[src/rtl/uart_pkg.sv]
// Shared types and constants for the fabric UART receive path.
package uart_pkg;

  typedef enum logic [1:0] {IDLE, START, DATA, STOP} rx_state_t;

  localparam int OVS       = 16;
  localparam int MID       = 8;
  localparam int DATA_BITS = 8;

  // Clocks per oversample tick, truncated toward zero.
  function automatic int ovs_div(input int clk_hz, input int baud);
    return clk_hz / (OVS * baud);
  endfunction

endpackage

[src/rtl/sync_fifo.sv]
// First-word-fall-through FIFO with a registered head word and occupancy count.
module sync_fifo #(
  parameter int WIDTH = 8,
  parameter int DEPTH = 16,
  localparam int AW   = $clog2(DEPTH)
) (
  input  logic             clk,
  input  logic             reset,
  input  logic             push,
  input  logic [WIDTH-1:0] push_data,
  input  logic             pop,
  output logic [WIDTH-1:0] pop_data,
  output logic             full,
  output logic             empty,
  output logic [AW:0]      count
);

  logic [WIDTH-1:0] mem [DEPTH];
  logic [AW-1:0]    wr_ptr, rd_ptr;
  logic             do_push, do_pop;

  assign empty   = (count == '0);
  assign full    = (count == (AW+1)'(DEPTH));
  assign do_pop  = pop && !empty;
  // A full FIFO still accepts a push when the head leaves in the same cycle.
  assign do_push = push && (!full || do_pop);

  // NOTE: storage has no reset; emptiness is tracked by count, so stale entries are never visible.
  always_ff @(posedge clk) begin
    if (do_push) mem[wr_ptr] <= push_data;
  end

  always_ff @(posedge clk or posedge reset) begin
    if (reset) begin
      wr_ptr   <= '0;
      rd_ptr   <= '0;
      count    <= '0;
      pop_data <= '0;
    end else begin
      if (do_push) wr_ptr <= wr_ptr + AW'(1);
      if (do_pop)  rd_ptr <= rd_ptr + AW'(1);
      unique case ({do_push, do_pop})
        2'b10:   count <= count + (AW+1)'(1);
        2'b01:   count <= count - (AW+1)'(1);
        default: count <= count;
      endcase
      // Head register: next entry after a pop, or the new word when it lands in an empty FIFO.
      if (do_pop)
        pop_data <= (count == (AW+1)'(1)) ? push_data : mem[rd_ptr + AW'(1)];
      else if (do_push && empty)
        pop_data <= push_data;
    end
  end

endmodule

[src/rtl/uart_rx_fifo.sv]
// 8N1 UART receiver with 16x oversampling feeding a FWFT byte FIFO with valid/ready pop.
module uart_rx_fifo
  import uart_pkg::*;
#(
  parameter int CLK_HZ     = 100_000_000,
  parameter int BAUD       = 115_200,
  parameter int OVS_DIV    = ovs_div(CLK_HZ, BAUD),
  parameter int FIFO_DEPTH = 16
) (
  input  logic                        clk,
  input  logic                        reset,
  input  logic                        uart_txd,
  output logic [7:0]                  rx_data,
  output logic                        rx_valid,
  input  logic                        rx_ready,
  output logic [$clog2(FIFO_DEPTH):0] rx_count,
  output logic                        framing_err,
  output logic                        overrun_err
);

  localparam int TW = $clog2(OVS_DIV + 1);

  logic [1:0]     sync_q, sync_live;
  logic           rxs, armed;
  rx_state_t      state, next_state;
  logic [TW-1:0]  tick_cnt;
  logic           tick;
  logic [3:0]     ovs_cnt;
  logic [2:0]     bit_idx;
  logic [7:0]     shift;
  logic           sample, push_req, frame_bad;
  logic           fifo_full, fifo_empty, pop_eff;

  // NOTE: non-blocking assignments let both flops sample the previous value, forming a true 2-stage chain.
  always_ff @(posedge clk or posedge reset) begin
    if (reset) begin
      sync_q    <= 2'b11;
      sync_live <= 2'b00;
    end else begin
      sync_q    <= {sync_q[0], uart_txd};
      sync_live <= {sync_live[0], 1'b1};
    end
  end
  assign rxs = sync_q[1];

  // Only arm on a high that really came from the pin, not the synchronizer's reset value.
  always_ff @(posedge clk or posedge reset) begin
    if (reset) armed <= 1'b0;
    else if (rxs && sync_live[1]) armed <= 1'b1;
  end

  assign tick = (tick_cnt == TW'(OVS_DIV - 1));

  always_ff @(posedge clk or posedge reset) begin
    if (reset)                                     tick_cnt <= '0;
    else if (state == IDLE && next_state == START) tick_cnt <= '0;
    else if (tick)                                 tick_cnt <= '0;
    else                                           tick_cnt <= tick_cnt + TW'(1);
  end

  always_ff @(posedge clk or posedge reset) begin
    if (reset) state <= IDLE;
    else       state <= next_state;
  end

  always_comb begin
    next_state = state;
    unique case (state)
      IDLE:  if (armed && !rxs) next_state = START;
      START: if (sample) next_state = rxs ? IDLE : DATA;
      DATA:  if (sample && bit_idx == 3'(DATA_BITS - 1)) next_state = STOP;
      STOP:  if (sample) next_state = IDLE;
      default: next_state = IDLE;
    endcase
  end

  // NOTE: every output gets a default first so no path through the case infers a latch.
  always_comb begin
    sample    = 1'b0;
    push_req  = 1'b0;
    frame_bad = 1'b0;
    unique case (state)
      START:      sample = tick && (ovs_cnt == 4'(MID - 1));
      DATA, STOP: sample = tick && (ovs_cnt == 4'(OVS - 1));
      default:    sample = 1'b0;
    endcase
    if (state == STOP && sample) begin
      push_req  = rxs;
      frame_bad = !rxs;
    end
  end

  always_ff @(posedge clk or posedge reset) begin
    if (reset) begin
      ovs_cnt <= '0;
      bit_idx <= '0;
      shift   <= '0;
    end else if (state == IDLE) begin
      ovs_cnt <= '0;
      bit_idx <= '0;
    end else if (sample) begin
      ovs_cnt <= '0;
      if (state == DATA) begin
        shift[bit_idx] <= rxs;
        bit_idx        <= bit_idx + 3'd1;
      end
    end else if (tick) begin
      ovs_cnt <= ovs_cnt + 4'd1;
    end
  end

  assign rx_valid = !fifo_empty;
  assign pop_eff  = rx_valid && rx_ready;

  always_ff @(posedge clk or posedge reset) begin
    if (reset) begin
      framing_err <= 1'b0;
      overrun_err <= 1'b0;
    end else begin
      framing_err <= frame_bad;
      overrun_err <= push_req && fifo_full && !pop_eff;
    end
  end

  sync_fifo #(
    .WIDTH (8),
    .DEPTH (FIFO_DEPTH)
  ) u_fifo (
    .clk       (clk),
    .reset     (reset),
    .push      (push_req),
    .push_data (shift),
    .pop       (rx_ready),
    .pop_data  (rx_data),
    .full      (fifo_full),
    .empty     (fifo_empty),
    .count     (rx_count)
  );

endmodule

[config.mk]
export PLATFORM = asap7
export DESIGN_NAME = uart_rx_fifo
export DESIGN_NICKNAME = d
export VERILOG_FILES = /design/src/rtl/uart_pkg.sv /design/src/rtl/sync_fifo.sv /design/src/rtl/uart_rx_fifo.sv
export SDC_FILE = /design/constraint.sdc
export NUM_CORES = 1
export LEC_CHECK = 0
export BUFFER_PORTS_ARGS = -buffer_cell BUFx2_ASAP7_75t_R
export CAP_MARGIN = 25
export CORE_MARGIN = 1.5
export CORE_UTILIZATION = 63
export CORNER = BC
export DETAILED_ROUTE_END_ITERATION = 6
export GPL_ROUTABILITY_DRIVEN = 0
export PLACE_DENSITY = 0.8
export RECOVER_POWER = 100
export SYNTH_ARGS = -nofsm -noshare
export SYNTH_HDL_FRONTEND = slang
export SYNTH_SLANG_ARGS = --single-unit
[constraint.sdc]
# times in ps, capacitances in fF
create_clock -name clk -period 250 [get_ports clk]
set_input_delay 12.5 -clock clk [delete_from_list [all_inputs] [get_ports clk]]
set_output_delay 12.5 -clock clk [all_outputs]
set_load 0.5 [all_outputs]
[asap7_excerpts/config.mk]
# From asap7/config.mk (excerpt)
# A value set with ?= is a default, which the design's own settings replace.
export DONT_USE_CELLS          = *x1p*_ASAP7* *xp*_ASAP7*
export DONT_USE_CELLS          += SDF* ICG*
export PLACE_DENSITY ?= 0.60
export MIN_ROUTING_LAYER       ?= M2
export MIN_CLK_ROUTING_LAYER   ?= M4
export MAX_ROUTING_LAYER       ?= M7
[asap7_excerpts/tech.lef]
# From asap7/lef/asap7_tech_1x_201209.lef (excerpt)
LAYER M1
  TYPE ROUTING ;
  DIRECTION VERTICAL ;
  PITCH 0.036 ;
  WIDTH 0.018 ;
END M1
LAYER M2
  TYPE ROUTING ;
  DIRECTION HORIZONTAL ;
  WIDTH 0.018 ;
  PITCH 0.045 0.036 ;
END M2
LAYER M3
  TYPE ROUTING ;
  DIRECTION VERTICAL ;
  PITCH 0.036 ;
  WIDTH 0.018 ;
END M3
LAYER M4
  TYPE ROUTING ;
  DIRECTION HORIZONTAL ;
  PITCH 0.048 ;
  WIDTH 0.024 ;
END M4
LAYER M5
  TYPE ROUTING ;
  DIRECTION VERTICAL ;
  PITCH 0.048 ;
  WIDTH 0.024 ;
END M5
LAYER M6
  TYPE ROUTING ;
  DIRECTION HORIZONTAL ;
  PITCH 0.064 ;
  WIDTH 0.032 ;
END M6
LAYER M7
  TYPE ROUTING ;
  DIRECTION VERTICAL ;
  PITCH 0.064 ;
  WIDTH 0.032 ;
  TYPE ROUTING ;
  DIRECTION VERTICAL ;
END M7
# From asap7/lef/asap7sc7p5t_28_R_1x_220121a.lef (excerpt)
SITE asap7sc7p5t
  CLASS CORE ;
  SIZE 0.054 BY 0.270 ;
END asap7sc7p5t
[asap7_excerpts/setRC.tcl]
# From asap7/setRC.tcl (excerpt)
# kohm/um and fF/um, for estimates until the routed wires are extracted.
set_layer_rc -layer M2 -resistance 4.62311E-02 -capacitance 1.84542E-01
set_layer_rc -layer M3 -resistance 3.63251E-02 -capacitance 1.53955E-01
set_layer_rc -layer M4 -resistance 2.03083E-02 -capacitance 1.89434E-01
set_layer_rc -layer M5 -resistance 1.93005E-02 -capacitance 1.71593E-01
set_layer_rc -layer M6 -resistance 1.18619E-02 -capacitance 1.76146E-01
set_layer_rc -layer M7 -resistance 1.25311E-02 -capacitance 1.47030E-01
set_wire_rc -signal -resistance 3.23151E-02 -capacitance 1.73323E-01
set_wire_rc -clock -resistance 5.13971E-02 -capacitance 1.44549E-01
[asap7_excerpts/cells.lib]
/* Parts of the Liberty data used for synthesis and timing (excerpt, values as in the source). It
   holds, for a selection of cell families, the type with the most instances after synthesis. Some
   cells of the worst setup path after synthesis are included. Delay tables are given for some arcs
   of that path, cut to the rows and columns near its slews and loads. Of an arc's conditions, only
   those that set its delay on the path are kept. The other tables are samples, cut to their first
   index points. Units and nominal conditions, the same in each file, are given once. Other cells,
   attributes and tables are omitted. */
/* asap7/lib/NLDM/asap7sc7p5t_AO_RVT_FF_nldm_211120.lib.gz */
library (asap7sc7p5t_AO_RVT_FF_nldm_211120) {
  delay_model : table_lookup;
  capacitive_load_unit (1,ff);
  leakage_power_unit : "1pW";
  time_unit : "1ps";
  voltage_unit : "1V";
  nom_temperature : 0;
  nom_voltage : 0.77;
  operating_conditions (PVT_0P77V_0C) {
    process : 1;
    temperature : 0;
    voltage : 0.77;
  }
  power_lut_template (power_template_7x7_x1) {
    variable_1 : input_transition_time;
    variable_2 : total_output_net_capacitance;
  }
  cell (AOI21x1_ASAP7_75t_R) {
    area : 0.11664;
    leakage_power () {
      value : 80.7926;
    }
    pin (Y) {
      direction : output;
      function : "(!A1 * !B) + (!A2 * !B)";
      internal_power () {
        related_pin : "B";
        when : "(!A1 * !A2)";
        rise_power (power_template_7x7_x1) {
          index_1 ("5, 10, 20");
          index_2 ("0.36, 0.72, 1.44");
          values ( \
            "0.3248, 0.329582, 0.334552", \
            "0.319334, 0.321987, 0.326667", \
            "0.323579, 0.324528, 0.326231" \
          );
        }
      }
    }
    pin (A1) {
      direction : input;
      capacitance : 1.23979;
    }
    pin (A2) {
      direction : input;
      capacitance : 1.08977;
    }
    pin (B) {
      direction : input;
      capacitance : 1.24162;
    }
  }
}
/* asap7/lib/NLDM/asap7sc7p5t_INVBUF_RVT_FF_nldm_220122.lib.gz */
library (asap7sc7p5t_INVBUF_RVT_FF_nldm_211120) {
  lu_table_template (delay_template_7x7_x1) {
    variable_1 : input_net_transition;
    variable_2 : total_output_net_capacitance;
  }
  cell (BUFx6f_ASAP7_75t_R) {
    area : 0.1458;
    pin (Y) {
      direction : output;
      function : "A";
      timing () {
        related_pin : "A";
        timing_sense : positive_unate;
        timing_type : combinational;
        cell_rise (delay_template_7x7_x1) {
          index_1 ("20, 40");
          index_2 ("2.88, 5.76, 11.52");
          values ( \
            "15.2904, 17.0001, 19.9247", \
            "18.7636, 20.5212, 23.5191" \
          );
        }
      }
    }
    pin (A) {
      direction : input;
      capacitance : 1.33316;
    }
  }
}
/* asap7/lib/NLDM/asap7sc7p5t_OA_RVT_FF_nldm_211120.lib.gz */
library (asap7sc7p5t_OA_RVT_FF_nldm_211120) {
  lu_table_template (delay_template_7x7_x1) {
    variable_1 : input_net_transition;
    variable_2 : total_output_net_capacitance;
  }
  cell (OA21x2_ASAP7_75t_R) {
    area : 0.10206;
    pin (Y) {
      direction : output;
      function : "(A1 * B) + (A2 * B)";
      timing () {
        related_pin : "B";
        timing_sense : positive_unate;
        timing_type : combinational;
        when : "(A1 * !A2)";
        cell_rise (delay_template_7x7_x1) {
          index_1 ("10, 20, 40");
          index_2 ("1.44, 2.88, 5.76");
          values ( \
            "17.1387, 19.688, 24.067", \
            "18.9316, 21.4773, 25.8598", \
            "21.713, 24.3251, 28.7729" \
          );
        }
      }
    }
    pin (A1) {
      direction : input;
      capacitance : 0.618357;
    }
    pin (A2) {
      direction : input;
      capacitance : 0.64849;
    }
    pin (B) {
      direction : input;
      capacitance : 0.636321;
    }
  }
}
/* asap7/lib/NLDM/asap7sc7p5t_SIMPLE_RVT_FF_nldm_211120.lib.gz */
library (asap7sc7p5t_SIMPLE_RVT_FF_nldm_250407) {
  lu_table_template (delay_template_7x7) {
    variable_1 : input_net_transition;
    variable_2 : total_output_net_capacitance;
  }
  cell (AND3x1_ASAP7_75t_R) {
    area : 0.08748;
    cell_leakage_power : 64.4823;
    leakage_power () {
      value : 64.4823;
    }
    pin (Y) {
      direction : output;
      function : "(A * B * C)";
    }
    pin (A) {
      direction : input;
      capacitance : 0.653322;
    }
    pin (B) {
      direction : input;
      capacitance : 0.612447;
    }
    pin (C) {
      direction : input;
      capacitance : 0.645417;
    }
  }
  cell (AND5x1_ASAP7_75t_R) {
    area : 0.11664;
    pin (Y) {
      direction : output;
      function : "(A * B * C * D * E)";
      timing () {
        related_pin : "E";
        timing_sense : positive_unate;
        timing_type : combinational;
        cell_rise (delay_template_7x7) {
          index_1 ("10, 20, 40");
          index_2 ("5.76, 11.52, 23.04");
          values ( \
            "43.8972, 59.8088, 90.289", \
            "44.9093, 60.8201, 91.3055", \
            "46.409, 62.3741, 92.8587" \
          );
        }
      }
    }
    pin (A) {
      direction : input;
      capacitance : 0.565781;
    }
    pin (B) {
      direction : input;
      capacitance : 0.521039;
    }
    pin (C) {
      direction : input;
      capacitance : 0.519626;
    }
    pin (D) {
      direction : input;
      capacitance : 0.519304;
    }
    pin (E) {
      direction : input;
      capacitance : 0.560405;
    }
  }
  cell (NAND2x1_ASAP7_75t_R) {
    area : 0.08748;
    pin (Y) {
      direction : output;
      function : "(!A) + (!B)";
      timing () {
        related_pin : "B";
        timing_sense : negative_unate;
        timing_type : combinational;
        cell_rise (delay_template_7x7) {
          index_1 ("20, 40, 80");
          index_2 ("0.72, 1.44");
          values ( \
            "10.0462, 12.84", \
            "13.3297, 16.99", \
            "18.2496, 23.0692" \
          );
        }
      }
    }
    pin (A) {
      direction : input;
      capacitance : 1.07898;
    }
    pin (B) {
      direction : input;
      capacitance : 1.08055;
    }
  }
  cell (NAND2x2_ASAP7_75t_R) {
    area : 0.1458;
    pin (Y) {
      direction : output;
      function : "(!A) + (!B)";
      timing () {
        related_pin : "A";
        timing_sense : negative_unate;
        timing_type : combinational;
        cell_fall (delay_template_7x7) {
          index_1 ("10, 20");
          index_2 ("5.76, 11.52");
          values ( \
            "11.1602, 17.0432", \
            "12.9205, 19.0294" \
          );
        }
      }
    }
    pin (A) {
      direction : input;
      capacitance : 2.09909;
    }
    pin (B) {
      direction : input;
      capacitance : 2.22176;
    }
  }
  cell (NOR2x1_ASAP7_75t_R) {
    area : 0.08748;
    pin (Y) {
      direction : output;
      function : "(!A * !B)";
      timing () {
        related_pin : "B";
        timing_sense : negative_unate;
        timing_type : combinational;
        cell_rise (delay_template_7x7) {
          index_1 ("20, 40");
          index_2 ("0.72, 1.44, 2.88");
          values ( \
            "9.11875, 11.9025, 16.3684", \
            "11.4874, 15.1058, 20.9371" \
          );
        }
      }
    }
    pin (A) {
      direction : input;
      capacitance : 1.08944;
    }
    pin (B) {
      direction : input;
      capacitance : 1.10419;
    }
  }
}
/* asap7/lib/NLDM/asap7sc7p5t_SEQ_RVT_FF_nldm_220123.lib */
library (asap7sc7p5t_SEQ_RVT_FF_nldm_220123) {
  lu_table_template (delay_template_7x7) {
    variable_1 : input_net_transition;
    variable_2 : total_output_net_capacitance;
  }
  power_lut_template (passive_power_template_7x1) {
    variable_1 : input_transition_time;
  }
  cell (DFFASRHQNx1_ASAP7_75t_R) {
    area : 0.37908;
    pin (QN) {
      direction : output;
      function : "IQN";
      timing () {
        related_pin : "CLK";
        timing_sense : non_unate;
        timing_type : rising_edge;
        cell_fall (delay_template_7x7) {
          index_1 ("5, 10, 20");
          index_2 ("2.88, 5.76");
          values ( \
            "46.7566, 56.3899", \
            "48.2945, 57.9249", \
            "51.0991, 60.73" \
          );
        }
      }
    }
    pin (CLK) {
      direction : input;
      capacitance : 0.503152;
    }
    pin (D) {
      direction : input;
      capacitance : 0.623429;
    }
    pin (RESETN) {
      direction : input;
      capacitance : 0.802909;
    }
    pin (SETN) {
      direction : input;
      capacitance : 1.16446;
    }
    ff (IQN,IQNN) {
      clear : "!SETN";
      clocked_on : "CLK";
      next_state : "!D";
      preset : "!RESETN";
    }
  }
  cell (DFFHQNx1_ASAP7_75t_R) {
    area : 0.2916;
    leakage_power () {
      value : 150.698;
    }
    pin (QN) {
      direction : output;
      function : "IQN";
    }
    pin (CLK) {
      direction : input;
      capacitance : 0.52201;
      internal_power () {
        when : "(!D * !QN)";
        fall_power (passive_power_template_7x1) {
          index_1 ("5, 10");
          values ( \
            "0.729938, 0.724046" \
          );
        }
      }
    }
    pin (D) {
      direction : input;
      capacitance : 0.62135;
    }
    ff (IQN,IQNN) {
      clocked_on : "CLK";
      next_state : "!D";
    }
  }
}
=== Cells and area after synthesis, for the excerpt's cell types ===
{| class="wikitable"
|+ Cells by type
! cell !! number !! total area (µm²)
|-
| DFFHQNx1 || 128 || 37.325
|-
| AND3x1 || 115 || 10.060
|-
| AOI21x1 || 107 || 12.480
|-
| DFFASRHQNx1 || 51 || 19.333
|-
| OA21x2 || 48 || 4.899
|-
| NAND2x1 || 46 || 4.024
|-
| NOR2x1 || 16 || 1.400
|-
| BUFx6f || 9 || 1.312
|-
| NAND2x2 || 8 || 1.166
|-
| AND5x1 || 4 || 0.467
|-
| types not in the excerpt (27) || 349 || 33.505
|-
| all cells || 881 || 125.971
|}

=== Cell delays on the worst setup path before layout ===
OpenSTA, ideal clock, no wires.

* Path type: register to register
* Launch clock arrival: 0.0 ps

{| class="wikitable"
|+ Arcs
! cell !! arc !! edge in and out !! input slew (ps) !! fanout !! load (fF) !! cell delay (ps) !! output arrival (ps)
|-
| DFFASRHQNx1 || CLK -> QN || rise -> fall || 0.0 || 6 || 5.10 || 52.7 || 52.7
|-
| NOR2x1 || B -> Y || fall -> rise || 37.4 || 1 || 0.56 || 10.4 || 63.0
|-
| AND5x1 || E -> Y || rise -> rise || 13.5 || 3 || 2.51 || 35.3 || 98.3
|-
| BUFx6f || A -> Y || rise -> rise || 22.8 || 10 || 8.65 || 19.0 || 117.3
|-
| AND5x2 || C -> Y || rise -> rise || 12.4 || 4 || 3.32 || 32.0 || 149.3
|-
| BUFx4f || A -> Y || rise -> rise || 17.8 || 10 || 10.56 || 21.6 || 170.9
|-
| NAND2x2 || A -> Y || rise -> fall || 19.0 || 10 || 10.00 || 17.2 || 188.2
|-
| NAND2x1 || B -> Y || fall -> rise || 29.3 || 1 || 0.64 || 11.2 || 199.4
|-
| OA21x2 || B -> Y || rise -> rise || 12.3 || 1 || 0.62 || 16.1 || 215.5
|}

* Data arrival time: 215.5 ps
* Required time: 234.9 ps
* Setup slack: 19.4 ps

==> summary.txt <==
Worst hold path
  – Hold Crit Start: uart_txd
  – Worst hold path class: input pin to register

Critical path
  – Peak fanout along the critical path: 18
  – WP data required: 299 ps
  – Slowest-stage cell, CP: DFFASRHQNx1
  – CP arrival: 294 ps
  – Crit-path cells: OR3x1, NOR2x2, AND3x1, AND3x2, BUFx6f, NAND2x1, AOI21x1
  – R2R Path Start: ovs_cnt[1]$_DFFE_PP0P_
  – CP Capture Type: register
  – CP Launch Type: register
  – Max incr delay on CP: 49 ps
  – Crit Path Class: register to register
  – Crit path launch: ovs_cnt[1]$_DFFE_PP0P_

Clock tree
  – H-tree levels: 4
  – Clk sinks: 179
  – Reg clk slew, reported paths: 14 ps
  – CTS Buf Count: 17
  – Clock buffer depth: 2
  – Skew-Pair Late Insertion Delay: 65 ps
  – Root Driver: BUFx4
  – CTS tree: done
  – Setup bufs post-CTS: 0

Synth
  – Synthesis-stage register bit count: 179
  – Count leader, synth: DFFHQNx1
  – Post-Synthesis Cell Area: 126 um2
  – Synth warn: 1
  – Mapped Cells: 881
  – Post-synth top area cell: DFFHQNx1
  – Ys flop type: DFFHQNx1
  – Post-synth top area share: 29.6%
  – Async set or reset register ratio after synthesis: 28.5%
  – Synth top cells by count: DFFHQNx1, AND3x1, AOI21x1, INVx1, DFFASRHQNx1
  – Largest cells by area after synthesis: DFFHQNx1, DFFASRHQNx1, AOI21x1
  – Synth cell types: 37
  – Sequential-to-total area share from yosys stat: 45.0%
  – Synthesized area per cell: 0.143 um2

Routing
  – DRT iter0 DRCs: 254
  – Total number of vias: 8793
  – Post-DRT Antenna Nets: 0
  – Vias per cell: 8.07
  – Final wirelength: 2650 um
  – Pre-antenna DRT Iters: 4
  – Residual DRC: 0
  – Drt wl/cell: 2.43 um

STA
  – Final hold violations: 0
  – Max-slew violations: 0
  – Sum Neg Setup Slack: 0 ps
  – Worst Tran Pin Value: 149 ps
  – Fmax: 4.08 GHz
  – Min Tclk post-route: 245 ps
  – Final setup violation count: 0
  – Fin Hold WS: 5.71 ps
  – Final Cycle Share: 97.9%
  – Clock Skews: 5.44 ps
  – RSZ-0062 raised after global routing: false
  – Worst slew margin relative to its limit: 53.4%

Placement
  – Post-DP HPWL: 1900 um
  – Port bufs: 19

Global routing
  – Vias in the first global route: 7985
  – Total global-route track usage: 10.8%
  – First-pass GRT wire length: 4160 um
  – Largest net degree at the start of global routing: 37
  – Total grt overflow: 0

Die
  – Starting Density: 64.9%
  – Die X: 17.1 um
  – Ports: 20
  – Row Count: 51
  – Die footprint: 294 um2
  – Core area: 194 um2
  – Die H: 17.1 um

Finish
  – # fillers: 912
  – Layout Area Growth over Synthesis: 10.2%
  – Fraction of layout cells with a size suffix above 1: 27.9%
  – Number of diodes: 0
  – Final net count: 978

Power
  – Pwr/cell area: 25100 nW/um2
  – Maximum VDD drop: 8700 uV
  – Leak Pwr: 88.6 nW

Status
  – Status: complete, no violations

Run
  – Max-Cap Viols: 0
==> layout make-up <==
type / instances / area [um2] / area share (%)
Clock buffer: 24 / 5.32 / 3.83
Multi-Input combinational cell: 582 / 61.1 / 44.0
Timing Repair Buffer: 86 / 7.32 / 5.27
Inverter: 56 / 2.45 / 1.76
Clock inverter: 8 / 0.714 / 0.515
Tap cell: 102 / 2.97 / 2.14
Sequential cell: 179 / 56.7 / 40.8
Tie cell: 52 / 2.27 / 1.64
==> layout by cell type (no fill, tap or decap), types with 3 or more instances in the layout <==
master and count:
NOR2x1 16, BUFx2 51, INVx1 56, NAND2x2 4, OR3x1 23, OA21x2 48, BUFx6f 9, AO211x2 3
OA211x2 22, BUFx24 3, BUFx3 27, AND2x2 28, AO21x1 48, XNOR2x2 15, OR2x2 18, OA222x2 3
TIEHIx1 52, AO221x1 8, OA22x2 10, AND4x1 5, DFFHQNx1 128, OAI22x1 10, OAI21x1 15, BUFx10 16
AND3x1 115, AOI21x1 107, NAND2x1 50, AND5x1 4, AO22x1 5, INVx3 3, AO32x1 14, DFFASRHQNx1 51
==> routing by layer <==
layer	up-vias	global-route usage, %	wire length, um
M6	0	0	0
M2	4793	24.7	901
M7	-	0	0
M1	3243	-	-
M3	707	23.4	1400
M4	50	2.20	308
M5	0	1.64	40
==> path summary, 6_finish.rpt <==
path	end	slack [ps]	cells after the start
setup / recovery	u_fifo.mem[9][6]$_DFFE_PP_	5	7
min in group asynchronous	sync_live[1]$_DFF_PP0_	7	6
hold / removal	sync_q[0]$_DFF_PP1_	6	6
setup reg to reg	u_fifo.mem[9][6]$_DFFE_PP_	5	7
max in group asynchronous	u_fifo.pop_data[7]$_DFFE_PP0P_	199	6
hold reg to reg	sync_live[1]$_DFF_PP0_	29	1
==> timing repair <==
action | CTS | global route
hold buffers | 11 | 0
resized for setup | 0 | 0
hold endpoints to repair | 13 | 0
==> state kept, by name, indices dropped and copies added (netlist names) <==
signal,cells
shift,8
u_fifo.count,5
sync_q,2
ovs_cnt,4
framing_err,1
u_fifo.pop_data,8
u_fifo.wr_ptr,4
sync_live,2
u_fifo.rd_ptr,4
u_fifo.mem,128
overrun_err,1
bit_idx,3
armed,1
state,2
tick_cnt,6
==> per-stage QoR <==
stage | utilization [%] | cell area, um2 | instances | setup slack, ps | power, mW
after floorplan | - | 128 | 932 | 19.4 | 2.22
after global placement | 68.3 | 133 | 1046 | 11.3 | 2.44
after detailed placement | 68.3 | 133 | 1046 | 7.65 | 2.45
after CTS | 71.8 | 139 | 1089 | 8.94 | 3.48
after global routing | 71.5 | 139 | 1089 | 0.413 | 3.57
final | 71.5 | 139 | 1089 | 5.16 | 3.49
==> worst max-delay path, delay by kind of cell (launching register included) <==
family / cells / cell delay, ps
compound gates: 1 / 18
simple gates: 5 / 137
buf+inv: 1 / 18
flops: 1 / 49
==> cell families after synthesis <==
group                  Yosys count  share of synthesized area [%]
AND/OR/NAND/NOR                271                           19.8
AO/OA/AOI/OAI                  294                           26.7
flip-flops                     179                           45.0
other                            1                         0.0347
XOR/XNOR                        17                           2.16
buffers and inverters          119                           6.31
==> where the power goes <==
part / internal, mW / switching [mW] / leakage (nW) / total (mW)
logic: 0.642 / 0.599 / 61.2 / 1.24
registers: 1.12 / 0.0742 / 21.7 / 1.19
clock network: 0.625 / 0.428 / 5.69 / 1.05
total: 2.39 / 1.10 / 88.6 / 3.49
No activity file was read; power rests on OpenSTA's default activity.
